File: config.mk
export PLATFORM = ihp-sg13g2
export DESIGN_NAME = wb_sram_ctrl
export DESIGN_NICKNAME = d
export VERILOG_FILES = /design/src/rtl/wb_sram_ctrl.sv
export SDC_FILE = /design/constraint.sdc
export NUM_CORES = 1
export LEC_CHECK = 0
export ABC_AREA = 1
export BUFFER_PORTS_ARGS = -buffer_cell sg13g2_buf_2
export CAP_MARGIN = 20
export CORE_UTILIZATION = 47
export CTS_CLUSTER_DIAMETER = 120
export DETAILED_ROUTE_END_ITERATION = 7
export GPL_ROUTABILITY_DRIVEN = 1
export PLACE_DENSITY = 0.81
export REMOVE_ABC_BUFFERS = 1
export SETUP_SLACK_MARGIN = 0.3
export SLEW_MARGIN = 25
export SYNTH_ARGS = -nofsm -noshare
export SYNTH_HDL_FRONTEND = slang
export SYNTH_SLANG_ARGS = --single-unit
File: constraint.sdc
create_clock -name clk -period 2.5 [get_ports clk]
set_input_delay 0.625 -clock clk [delete_from_list [all_inputs] [get_ports clk]]
set_output_delay 0.625 -clock clk [all_outputs]
set_load 0.005 [all_outputs]
File: src/rtl/wb_sram_ctrl.sv
// Wishbone classic slave driving one 256x32 single-RW/single-R SRAM macro through its RW port.
// One transaction at a time; every macro and bus output is registered.
module wb_sram_ctrl #(
    parameter logic [31:0] BASE_ADDR  = 32'h0000_0000,
    parameter int          DEPTH_LOG2 = 8,
    parameter int          RD_LAT     = 1
) (
    input  logic                  clk,
    input  logic                  rst,
    input  logic                  wb_cyc_i,
    input  logic                  wb_stb_i,
    input  logic                  wb_we_i,
    input  logic [3:0]            wb_sel_i,
    input  logic [31:0]           wb_adr_i,
    input  logic [31:0]           wb_dat_i,
    output logic [31:0]           wb_dat_o,
    output logic                  wb_ack_o,
    output logic                  wb_err_o,
    output logic                  sram_clk0,
    output logic                  sram_csb0,
    output logic                  sram_web0,
    output logic [7:0]            sram_wmask0,
    output logic [DEPTH_LOG2-1:0] sram_addr0,
    output logic [31:0]           sram_din0,
    input  logic [31:0]           sram_dout0,
    output logic                  sram_clk1,
    output logic                  sram_csb1,
    output logic [DEPTH_LOG2-1:0] sram_addr1
);

    typedef enum logic [1:0] {
        IDLE   = 2'd0,
        ACCESS = 2'd1,
        RDWAIT = 2'd2,
        RESP   = 2'd3
    } state_t;

    localparam logic [1:0] RD_LAT_C = 2'(RD_LAT);

    state_t     state_r;
    logic [1:0] cnt_r;
    logic       we_r;
    logic       req_s;
    logic       in_window_s;
    logic       adr_unused_s;

    assign req_s        = wb_cyc_i & wb_stb_i;
    assign in_window_s  = (wb_adr_i[31:DEPTH_LOG2+2] == BASE_ADDR[31:DEPTH_LOG2+2]);
    assign adr_unused_s = &{1'b0, wb_adr_i[1:0]};

    assign sram_clk0  = clk;
    assign sram_clk1  = clk;
    assign sram_csb1  = 1'b1;
    assign sram_addr1 = {DEPTH_LOG2{1'b0}};

    // Transaction FSM with registered macro controls and bus responses
    always_ff @(posedge clk or posedge rst) begin
        if (rst) begin
            state_r     <= IDLE;
            cnt_r       <= 2'd0;
            we_r        <= 1'b0;
            sram_csb0   <= 1'b1;
            sram_web0   <= 1'b1;
            sram_wmask0 <= 8'h00;
            sram_addr0  <= {DEPTH_LOG2{1'b0}};
            sram_din0   <= 32'h0000_0000;
            wb_ack_o    <= 1'b0;
            wb_err_o    <= 1'b0;
            wb_dat_o    <= 32'h0000_0000;
        end else begin
            case (state_r)
                IDLE: begin
                    if (req_s) begin
                        if (!in_window_s) begin
                            wb_err_o <= 1'b1;
                            state_r  <= RESP;
                        end else if (wb_we_i && (wb_sel_i == 4'b0000)) begin
                            wb_ack_o <= 1'b1;
                            state_r  <= RESP;
                        end else begin
                            sram_addr0  <= wb_adr_i[DEPTH_LOG2+1:2];
                            sram_din0   <= wb_dat_i;
                            sram_wmask0 <= {4'b0000, wb_sel_i};
                            sram_csb0   <= 1'b0;
                            sram_web0   <= ~wb_we_i;
                            we_r        <= wb_we_i;
                            state_r     <= ACCESS;
                        end
                    end else begin
                        state_r <= IDLE;
                    end
                end
                ACCESS: begin
                    // The macro has already captured a write on this edge, so an abort cannot undo it
                    if (!wb_cyc_i) begin
                        sram_csb0 <= 1'b1;
                        sram_web0 <= 1'b1;
                        state_r   <= IDLE;
                    end else if (we_r) begin
                        sram_csb0 <= 1'b1;
                        sram_web0 <= 1'b1;
                        wb_ack_o  <= 1'b1;
                        state_r   <= RESP;
                    end else begin
                        cnt_r   <= RD_LAT_C;
                        state_r <= RDWAIT;
                    end
                end
                RDWAIT: begin
                    // Chip select stays low on the same word; repeated reads are harmless
                    if (!wb_cyc_i) begin
                        sram_csb0 <= 1'b1;
                        sram_web0 <= 1'b1;
                        state_r   <= IDLE;
                    end else if (cnt_r == 2'd1) begin
                        wb_dat_o  <= sram_dout0;
                        wb_ack_o  <= 1'b1;
                        sram_csb0 <= 1'b1;
                        state_r   <= RESP;
                    end else begin
                        cnt_r <= cnt_r - 2'd1;
                    end
                end
                RESP: begin
                    wb_ack_o <= 1'b0;
                    wb_err_o <= 1'b0;
                    state_r  <= IDLE;
                end
                default: begin
                    sram_csb0 <= 1'b1;
                    sram_web0 <= 1'b1;
                    wb_ack_o  <= 1'b0;
                    wb_err_o  <= 1'b0;
                    state_r   <= IDLE;
                end
            endcase
        end
    end

endmodule

# == After elaboration in Yosys (flattened, before gate mapping) ==
# Index checks and enable logic that the tools add are counted.
# totals
output_inout_bits,95
register_bits,85
word_cells,82
in_bits,105
# classes
n_reduce_logical,14
n_bitwise,3
n_addsub,1
eq_ne,18
n_mux,35
# op_table
op,count
$ne 2x2->1 const B,12
$logic_not 22->1,1
$mux 2,10
$mux 1,19
$reduce_and 6->1,2
$pmux 2 s4,1
$reduce_and 7->1,1
$ne 3x3->1 const B,2
$pmux 1 s3,2
$reduce_and 3->1,2
$reduce_and 5->1,1
$eq 2x1->1 const B,2
$eq 2x2->1 const B,2
$logic_not 4->1,1
$pmux 1 s4,1
$pmux 2 s2,1
$reduce_and 4->1,1
$reduce_bool 2->1,2
$reduce_bool 3->1,1
$logic_not 2->1,1
$not 1->1,2
$pmux 1 s2,1
$sub 2x1->2 const B,1
$and 1x1->1,1
$logic_and 1x1->1,1

# == Depth between registers and ports, before layout ==
# Gate-level depths: netlist of the first run.
# logic_depth
ltp_word,6
depth_mapped,10
ltp_nobuf,9

==> impl_metrics.csv, run 1 <==
group,metric,value,unit
drt,wl,15040,um
pwr,total_leakage_power,389.7,nW
drt,first_iter_violations,118,
pwr,ir_drop,8572,uV
drt,wire_per_inst,25.28,um
drt,wl_metal4,59,um
layout,regArea,4164,um2
outcome,outcome,"finished, violations left",
clocking,clk_pin_slew,30,ps
timing,worst_slew_pin_slew,239.5,ps
yosys,yosysUniqueCellTypes,21,
critical_path,worstSetupPathType,"clk2out",
floorplan,ioPinCount,200,
floorplan,num_rows,31,
yosys,yosysWarnings,1,
clocking,cts_root_buf,"buf_4",
yosys,ys_seq_area_frac,0.5992,
timing,worst_slack,334.2,ps
timing,report.final.slew_viol_count,0,
floorplan,core_region_area,14170,um2
drt,top_layer,"Metal4",
floorplan,die_y,156.6,um
clocking,cts-resized-gates,1,
timing,finalHoldViolCount,0,
clocking,tritoncts.num_buffers,17,
drt,wl_metal3,6471,um
floorplan,dieArea,24520,um2
clocking,cts_tree,"done",
yosys,avgSynthCellArea,18.99,um2
layout,multi_input_area,1931,um2
yosys,synth.largest_area_cell,"dfrbpq_1",
global_route,grt_pass1_wl,22220,um
clocking,htreeDepth,4,
global_route,antenna_found_initial,0,
drt,vias,2967,
global_route,grt_use_total,0.08128,
timing,whs,284.8,ps
floorplan,fp.dieW,156.6,um
yosys,yosysMostFrequentCell,"dfrbpq_1",
outcome,violations,"max-fanout violations",
placement,hpwlAfterDp,12450,um
clocking,holdBufCountCts,0,
yosys,yosys-top-cells-area,"dfrbpq_1 (60%), mux2_1 (8.4%), nand2_1 (7.0%)",
timing,fin_skew,1.648,ps
critical_path,reg2regPathDepth,8,
drt,metal2_length,8508,um
placement,pre_cts_ws,567.3,ps
critical_path,start_kind,"clock port",
floorplan,initial_core_util,0.4903,
pwr,power_density,445.3,nW/um2
timing,rsz0062_at_grt,"false",
yosys,synth_seq_cells,85,
floorplan,tapCellCount,0,
drt,drt-pass1-iter-count,4,
drt,post_drt_via_cell_ratio,4.987,
clocking,cts_setup_buffers,0,
drt,remaining_drc_errors,0,
critical_path,worstPathArrival,1540,ps
global_route,grt-ovfl-total,0,
placement,port-buffer-count,184,
drt,antenna_left,0,
placement,globalplace.congestion,0.5963,
layout,nFillCells,727,
layout,drive_above_1_share,0.3697,
yosys,synth_top_cell_area_share,0.5992,
global_route,grt_max_degree,17,
hold_path,hold_path.class,"reg2reg",
job,maxCapViolCount,0,
critical_path,crit_path_end_kind,"primary output",
layout,synthToLayoutAreaGrowth,28.12,%
critical_path,worst_ep_required_time,1880,ps
clocking,clock_latency,220,ps
timing,slew_headroom,0.9045,
yosys,synth_flop_cell,"dfrbpq_1",
critical_path,path_max_fanout,16,
hold_path,hold_depth,2,
layout,final_nets,693,
timing,final-setup-viol-count,0,
global_route,first_global_vias,3184,
yosys,synthCells,366,
layout,diodes,0,
timing,tns,0,ps
clocking,ctsLongestPathBuffers,2,
yosys,syn_area,6949,um2
yosys,synth_common_cells,"dfrbpq_1 (85), nand2_1 (67), inv_1 (58), o21ai_1 (53), mux2_1 (32)",
timing,drv_fanout,1,
state kept, by name, summed over array words and instances, names as in the netlist:
signal	flops
wb_dat_o	32
sram_din0	32
sram_web0	1
wb_ack_o	1
we_r	1
wb_err_o	1
cnt_r	2
sram_addr0	8
sram_csb0	1
state_r	2
sram_wmask0	4
through the flow:
stage | power, mW | instances | util | area (um2)
final | 3.964 | 595 | 0.6281 | 8903
after global routing | 4.137 | 595 | 0.6281 | 8903
after CTS | 3.990 | 595 | 0.6281 | 8903
after detailed placement | 3.110 | 569 | 0.5958 | 8444
after global placement | 3.081 | 569 | 0.5958 | 8444
after floorplan | 2.722 | 349 | - | 6505
worst paths after layout:
kind | endpoint | from | slack (ps)
worst max-delay path | sram_clk0 | clk | 330
worst min-delay path | sram_din0[6]$_DFFE_PP0P_ | sram_din0[6]$_DFFE_PP0P_ | 280
worst max register to register | sram_addr0[0]$_DFFE_PP0P_ | state_r[0]$_DFFE_PP0P_ | 1170
worst min register to register | sram_din0[6]$_DFFE_PP0P_ | sram_din0[6]$_DFFE_PP0P_ | 280
max in group asynchronous | wb_dat_o[5]$_DFFE_PP0P_ | rst | 1210
min in group asynchronous | sram_din0[12]$_DFFE_PP0P_ | rst | 730
metal layers:
| layer | up-vias | track usage |
|---|---|---|
| Metal2 | 1307 | 0.2048 |
| Metal3 | 14 | 0.1285 |
| Metal5 | - | 0 |
| Metal1 | 1646 | - |
| Metal4 | 0 | 0 |
power by group:
group	internal [mW]	switching, mW	total [mW]
combinational	0.394	0.308	0.702
sequential	2.27	0.101	2.37
clock	0.534	0.358	0.892
final cells by class:
cell class	instances	area share
clock buffers	20	0.04871
inverters	58	0.03546
clock inverters	8	0.004891
flip-flops and latches	85	0.4677
multi-input cells	193	0.2168
tie cells	13	0.01060
repair buffers	218	0.2158
cell usage in the layout, fill, tap and decap left out:
cell type / count
tiehi: 1
nor2_2: 10
inv_1: 66
nand2_1: 67
buf_8: 17
nand2b_1: 1
nor2_1: 13
buf_2: 189
nand4_1: 2
buf_4: 1
mux2_1: 32
o21ai_1: 53
a21o_1: 1
nand2_2: 1
buf_1: 31
a21oi_1: 4
nor2b_2: 2
nand3_1: 5
tielo: 12
dfrbpq_1: 85
nor2b_1: 1
and2_1: 1
logic make-up after synthesis:
logic type | synth area share
simple gates | 0.1180
compound gates | 0.07624
buf+inv | 0.1209
other cells | 0.002089
mux | 0.08355
flops | 0.5992
worst max-delay path, cell delays in order:
cell and delay, ps:
buf_8 110, buf_8 100, buf_2 80
(Power assumes the default switching activity.)
==> run 2, diff against run 1 <==
==> constraint.sdc (replaced) <==
create_clock -name clk -period 2.1 [get_ports clk]
set_input_delay 0.525 -clock clk [delete_from_list [all_inputs] [get_ports clk]]
set_output_delay 0.525 -clock clk [all_outputs]
set_load 0.005 [all_outputs]
==> impl_metrics.csv, run 2 (synthesis results as in run 1) <==
group,metric,value,unit
outcome,outcome,"finished, final reports clean",
floorplan,tapCellCount,0,
placement,port-buffer-count,184,
placement,place_inst,573,
clocking,ctsLongestPathBuffers,2,
critical_path,worst_ep_required_time,1570,ps
global_route,grt_max_degree,9,
pwr,clock_power_share,0.253,
global_route,grt_use_total,0.08414,
pwr,finalPower,4.902,mW
clocking,clock_latency,640,ps
layout,final_cell_mix,"buf_2 (185), dfrbpq_1 (85), inv_1 (67), nand2_1 (67), o21ai_1 (53)",
hold_path,hold_depth,3,
layout,synthToLayoutAreaGrowth,32.72,%
timing,report.final.slew_viol_count,0,
timing,fin_skew,339.6,ps
floorplan,core_region_area,14170,um2
timing,final-setup-viol-count,0,
placement,pre_cts_ws,329.4,ps
drt,first_iter_violations,114,
clocking,cts_tree,"done",
clocking,tritoncts.num_buffers,17,
clocking,cts_root_buf,"buf_4",
layout,fin_cells,615,
critical_path,path_max_fanout,7,
floorplan,num_rows,31,
critical_path,worstPathArrival,1260,ps
drt,antenna_left,0,
pwr,power_density,531.5,nW/um2
global_route,grt_pass1_wl,22590,um
floorplan,ioPinCount,200,
critical_path,worstSetupPathType,"clk2out",
drt,wl,15480,um
layout,diodes,0,
layout,final_common_cell,"buf_2",
floorplan,dieArea,24520,um2
pwr,combPwrFrac,0.173,
layout,stdcell_area,9223,um2
floorplan,die_y,156.6,um
hold_path,hold_path.class,"in2reg",
placement,globalplace.congestion,0.5988,
floorplan,fp.dieW,156.6,um
job,maxCapViolCount,0,
layout,drive_above_1_share,0.3512,
layout,final_nets,712,
global_route,antenna_found_initial,0,
timing,rsz0062_at_grt,"false",
critical_path,crit_path_end_kind,"primary output",
global_route,first_global_vias,3268,
pwr,total_leakage_power,372.2,nW
drt,vias,3127,
critical_path,reg2regPathDepth,8,
timing,whs,71.23,ps
global_route,grt-ovfl-total,0,
drt,wire_per_inst,25.16,um
clocking,htreeDepth,4,
placement,hpwlAfterDp,12660,um
pwr,ir_drop,6793,uV
drt,drt-pass1-iter-count,4,
drt,remaining_drc_errors,0,
floorplan,initial_core_util,0.4903,
layout,reg.largest.list,"sram_din0 x32, wb_dat_o x32, sram_addr0 x8",
timing,finalHoldViolCount,0,
layout,post-route-util,0.6507,
timing,drv_fanout,0,
pwr,p_sw,0.9413,mW
pwr,internal_power,3.960,mW
timing,slew_headroom,0.8821,
timing,worst_slew_pin_slew,295.7,ps
pwr,seqPwrFrac,0.574,
timing,tns,0,ps
drt,post_drt_via_cell_ratio,5.085,
timing,worst_slack,319.3,ps
critical_path,start_kind,"clock port",
placement,place_area,8468,um2
pwr,p_sw_frac,0.1920,
layout,nFillCells,726,
clocking,clk_pin_slew,40,ps
-- run 2: layout make-up --
class / instances / area (um2) / share of cell area
timing repair buffer: 234 / 2141 / 0.2321
tie: 13 / 94.35 / 0.01023
inverter: 58 / 315.7 / 0.03423
multi-input combinational: 193 / 1931 / 0.2093
sequential: 85 / 4164 / 0.4515
clock inverter: 9 / 48.99 / 0.005312
clock buffer: 23 / 528.0 / 0.05725
-- run 2: path summary, 6_finish.rpt --
kind                                   startpoint                   endpoint  slack (ps)
hold reg to reg            state_r[0]$_DFFE_PP0P_       cnt_r[0]$_DFFE_PP0P_         150
min in group asynchronous                     rst  sram_din0[30]$_DFFE_PP0P_         350
setup reg to reg           state_r[0]$_DFFE_PP0P_   sram_din0[6]$_DFFE_PP0P_         650
max in group asynchronous                     rst  sram_din0[24]$_DFFE_PP0P_         890
hold / removal                       wb_dat_i[26]  sram_din0[26]$_DFFE_PP0P_          70
setup / recovery                              clk                  sram_clk0         320
-- run 2: layer usage --
| metal | GRT usage | routed length, um |
|---|---|---|
| Metal2 | 0.2186 | 8862 |
| Metal3 | 0.1279 | 6521 |
| Metal4 | 0 | 92 |
| Metal5 | 0 | 0 |
-- run 2: repair_timing --
action | in CTS | in global routing
gates resized for setup | 4 | 1
endpoints found under the hold margin | 0 | 12
endpoints found under the setup margin | 2 | 1
setup buffers | 3 | 0
hold buffers | 0 | 12
-- run 2: critical path: stages --
cell	delay [ps]
buf_16	60
buf_16	70
buf_8	70
-- run 2: power by group through the flow --
stage,Combinational [mW],Clock (mW),Sequential [mW]
final,0.849,1.24,2.81
after global routing,0.937,1.34,2.84
after CTS,0.848,1.23,2.82
after detailed placement,0.838,0.0253,2.84
after global placement,0.817,0.0253,2.83
after floorplan,0.409,0,2.83
==> run 3, diff against run 2 <==
--- a/config.mk
+++ b/config.mk
@@ -8,11 +8,11 @@
 export ABC_AREA = 1
 export BUFFER_PORTS_ARGS = -buffer_cell sg13g2_buf_2
 export CAP_MARGIN = 20
-export CORE_UTILIZATION = 47
+export CORE_UTILIZATION = 43
 export CTS_CLUSTER_DIAMETER = 120
 export DETAILED_ROUTE_END_ITERATION = 7
 export GPL_ROUTABILITY_DRIVEN = 1
-export PLACE_DENSITY = 0.81
+export PLACE_DENSITY = 0.78
 export REMOVE_ABC_BUFFERS = 1
 export SETUP_SLACK_MARGIN = 0.3
 export SLEW_MARGIN = 25
==> constraint.sdc (replaced) <==
create_clock -name clk -period 1.5 [get_ports clk]
set_input_delay 0.375 -clock clk [delete_from_list [all_inputs] [get_ports clk]]
set_output_delay 0.375 -clock clk [all_outputs]
set_load 0.005 [all_outputs]
==> impl_metrics.csv, run 3 (synthesis results as in run 1) <==
group,metric,value,unit
pwr,combPwrFrac,0.178,
floorplan,fp.dieW,162.1,um
layout,drive_above_1_share,0.4326,
global_route,grt_max_degree,9,
critical_path,crit_path_end_kind,"primary output",
clocking,htreeDepth,4,
drt,first_iter_violations,109,
timing,report.final.slew_viol_count,0,
critical_path,slowest_delay,70,ps
clocking,ctsLongestPathBuffers,2,
timing,final-setup-viol-count,0,
pwr,ir_drop,17470,uV
critical_path,start_kind,"clock port",
critical_path,worstSetupPathType,"clk2out",
floorplan,tapCellCount,0,
global_route,antenna_found_initial,0,
pwr,clock_power_share,0.260,
critical_path,cpMostUsedCell,"buf_16",
drt,antenna_left,0,
timing,rsz0062_at_grt,"true",
clocking,tritoncts.num_buffers,17,
critical_path,startpoint,"clk",
floorplan,initial_core_util,0.4396,
outcome,outcome,"finished, final reports clean",
timing,slew_headroom,0.9134,
drt,wl,15750,um
floorplan,num_rows,33,
layout,final_nets,729,
placement,globalplace.congestion,0.5867,
clocking,cts_tree,"done",
layout,final_cell_mix,"buf_2 (193), inv_1 (66), nand2_1 (62), dfrbpq_1 (62), o21ai_1 (53)",
drt,remaining_drc_errors,0,
pwr,p_sw_frac,0.1954,
critical_path,worst-path-buf-inv,3,
pwr,internal_power,5.686,mW
global_route,grt_pass1_wl,22370,um
job,maxCapViolCount,0,
critical_path,rr_startpoint,"sram_web0$_DFFE_PP1P_",
pwr,total_leakage_power,462.5,nW
critical_path,cp_slowest_cell,"buf_16",
floorplan,die_y,162.1,um
drt,wire_per_inst,24.96,um
timing,whs,68.64,ps
critical_path,path_max_fanout,4,
global_route,grt_use_total,0.07789,
timing,drv_fanout,0,
timing,worst_slew_pin_slew,217.2,ps
timing,finalHoldViolCount,0,
placement,hpwlAfterDp,12240,um
critical_path,critPathTopFamily,"buffers and inverters",
pwr,seqPwrFrac,0.562,
layout,reg.largest.list,"sram_din0 x32, wb_dat_o x32, sram_addr0 x8",
floorplan,core_region_area,15810,um2
layout,nFillCells,812,
critical_path,path_cells,"buf_16 -> buf_16 -> buf_8",
critical_path,worst_ep_required_time,1120,ps
drt,post_drt_via_cell_ratio,4.978,
clocking,cts_root_buf,"buf_4",
layout,final_common_cell,"buf_2",
hold_path,min_from,"wb_dat_i[12]",
layout,post-route-util,0.6070,
placement,port-buffer-count,184,
global_route,grt-ovfl-total,0,
floorplan,dieArea,26280,um2
floorplan,ioPinCount,200,
timing,fin_skew,235.5,ps
clocking,clock_latency,490,ps
global_route,first_global_vias,3250,
clocking,clk_pin_slew,40,ps
hold_path,hold_path.class,"in2reg",
critical_path,worstPathArrival,950,ps
layout,synthToLayoutAreaGrowth,38.07,%
layout,diodes,0,
drt,drt-pass1-iter-count,4,
drt,vias,3141,
pwr,p_sw,1.381,mW
pwr,power_density,736.6,nW/um2
## run 3: cell count changes in the layout (fill, tap and decap cells not counted), moves of 8 or more
cell,before,now
buf_8,15,23
dfrbpq_1,85,62
buf_2,185,193
dlygate4sd3_1,12,0
dfrbpq_2,0,23
## run 3: layout make-up
type,instances,area (um2),area share
clock buffer,25,566.1,0.05900
clock inverter,9,48.99,0.005106
inverter,58,317.5,0.03309
multi-input combinational,193,1970,0.2054
sequential,85,4206,0.4384
tie,13,94.35,0.009834
timing repair buffer,248,2391,0.2492
## run 3: tightest hold or removal path, stage by stage
cell and delay, ps:
buf_2 60, inv_1 30, o21ai_1 50
## run 3: power by group through the flow
stage          sequential, mW  combinational, mW  clock (mW)
3_5_place_dp             3.98               1.18      0.0355
6_report                 3.97               1.25        1.84
3_3_place_gp             3.96               1.16      0.0355
5_1_grt                  4.02               1.39        1.98
2_1_floorplan            3.96              0.573           0
4_1_cts                  3.94               1.19        1.86
## run 3: timing repair
action	in CTS	in global routing
gates resized for setup	6	53
setup buffers	6	24
pin swaps	0	15
endpoints found under the setup margin	16	42
hold buffers	0	0
## run 3: layer usage
metal	track usage	vias up	routed length, um
Metal1	-	1716	-
Metal2	0.1922	1393	8816
Metal3	0.1260	32	6776
Metal4	0.0006901	0	156
Metal5	0	-	0
## run 3: path summary, 6_finish.rpt
| kind | to | slack (ps) | cells after the start |
|---|---|---|---|
| setup / recovery | sram_clk1 | 170 | 3 |
| hold / removal | sram_din0[12]$_DFFE_PP0P_ | 70 | 3 |
| setup reg to reg | sram_web0$_DFFE_PP1P_ | 230 | 14 |
| hold reg to reg | wb_err_o$_DFFE_PP0P_ | 250 | 3 |
| max in group asynchronous | sram_din0[24]$_DFFE_PP0P_ | 680 | 4 |
| min in group asynchronous | sram_din0[26]$_DFFE_PP0P_ | 230 | 2 |
## run 3: per-stage QoR
step / cell area [um2] / std cells / setup slack [ps] / power [mW] / TNS, ps
finish: 9595 / 631 / 174.1 / 7.068 / 0
global placement: 8555 / 575 / 64.64 / 5.154 / 0
global route: 9595 / 631 / 106.9 / 7.387 / 0
CTS: 9152 / 607 / 162.4 / 6.987 / 0
floorplan: 6505 / 349 / -554.2 / 4.537 / -56760
detailed placement: 8555 / 575 / 21.55 / 5.191 / 0
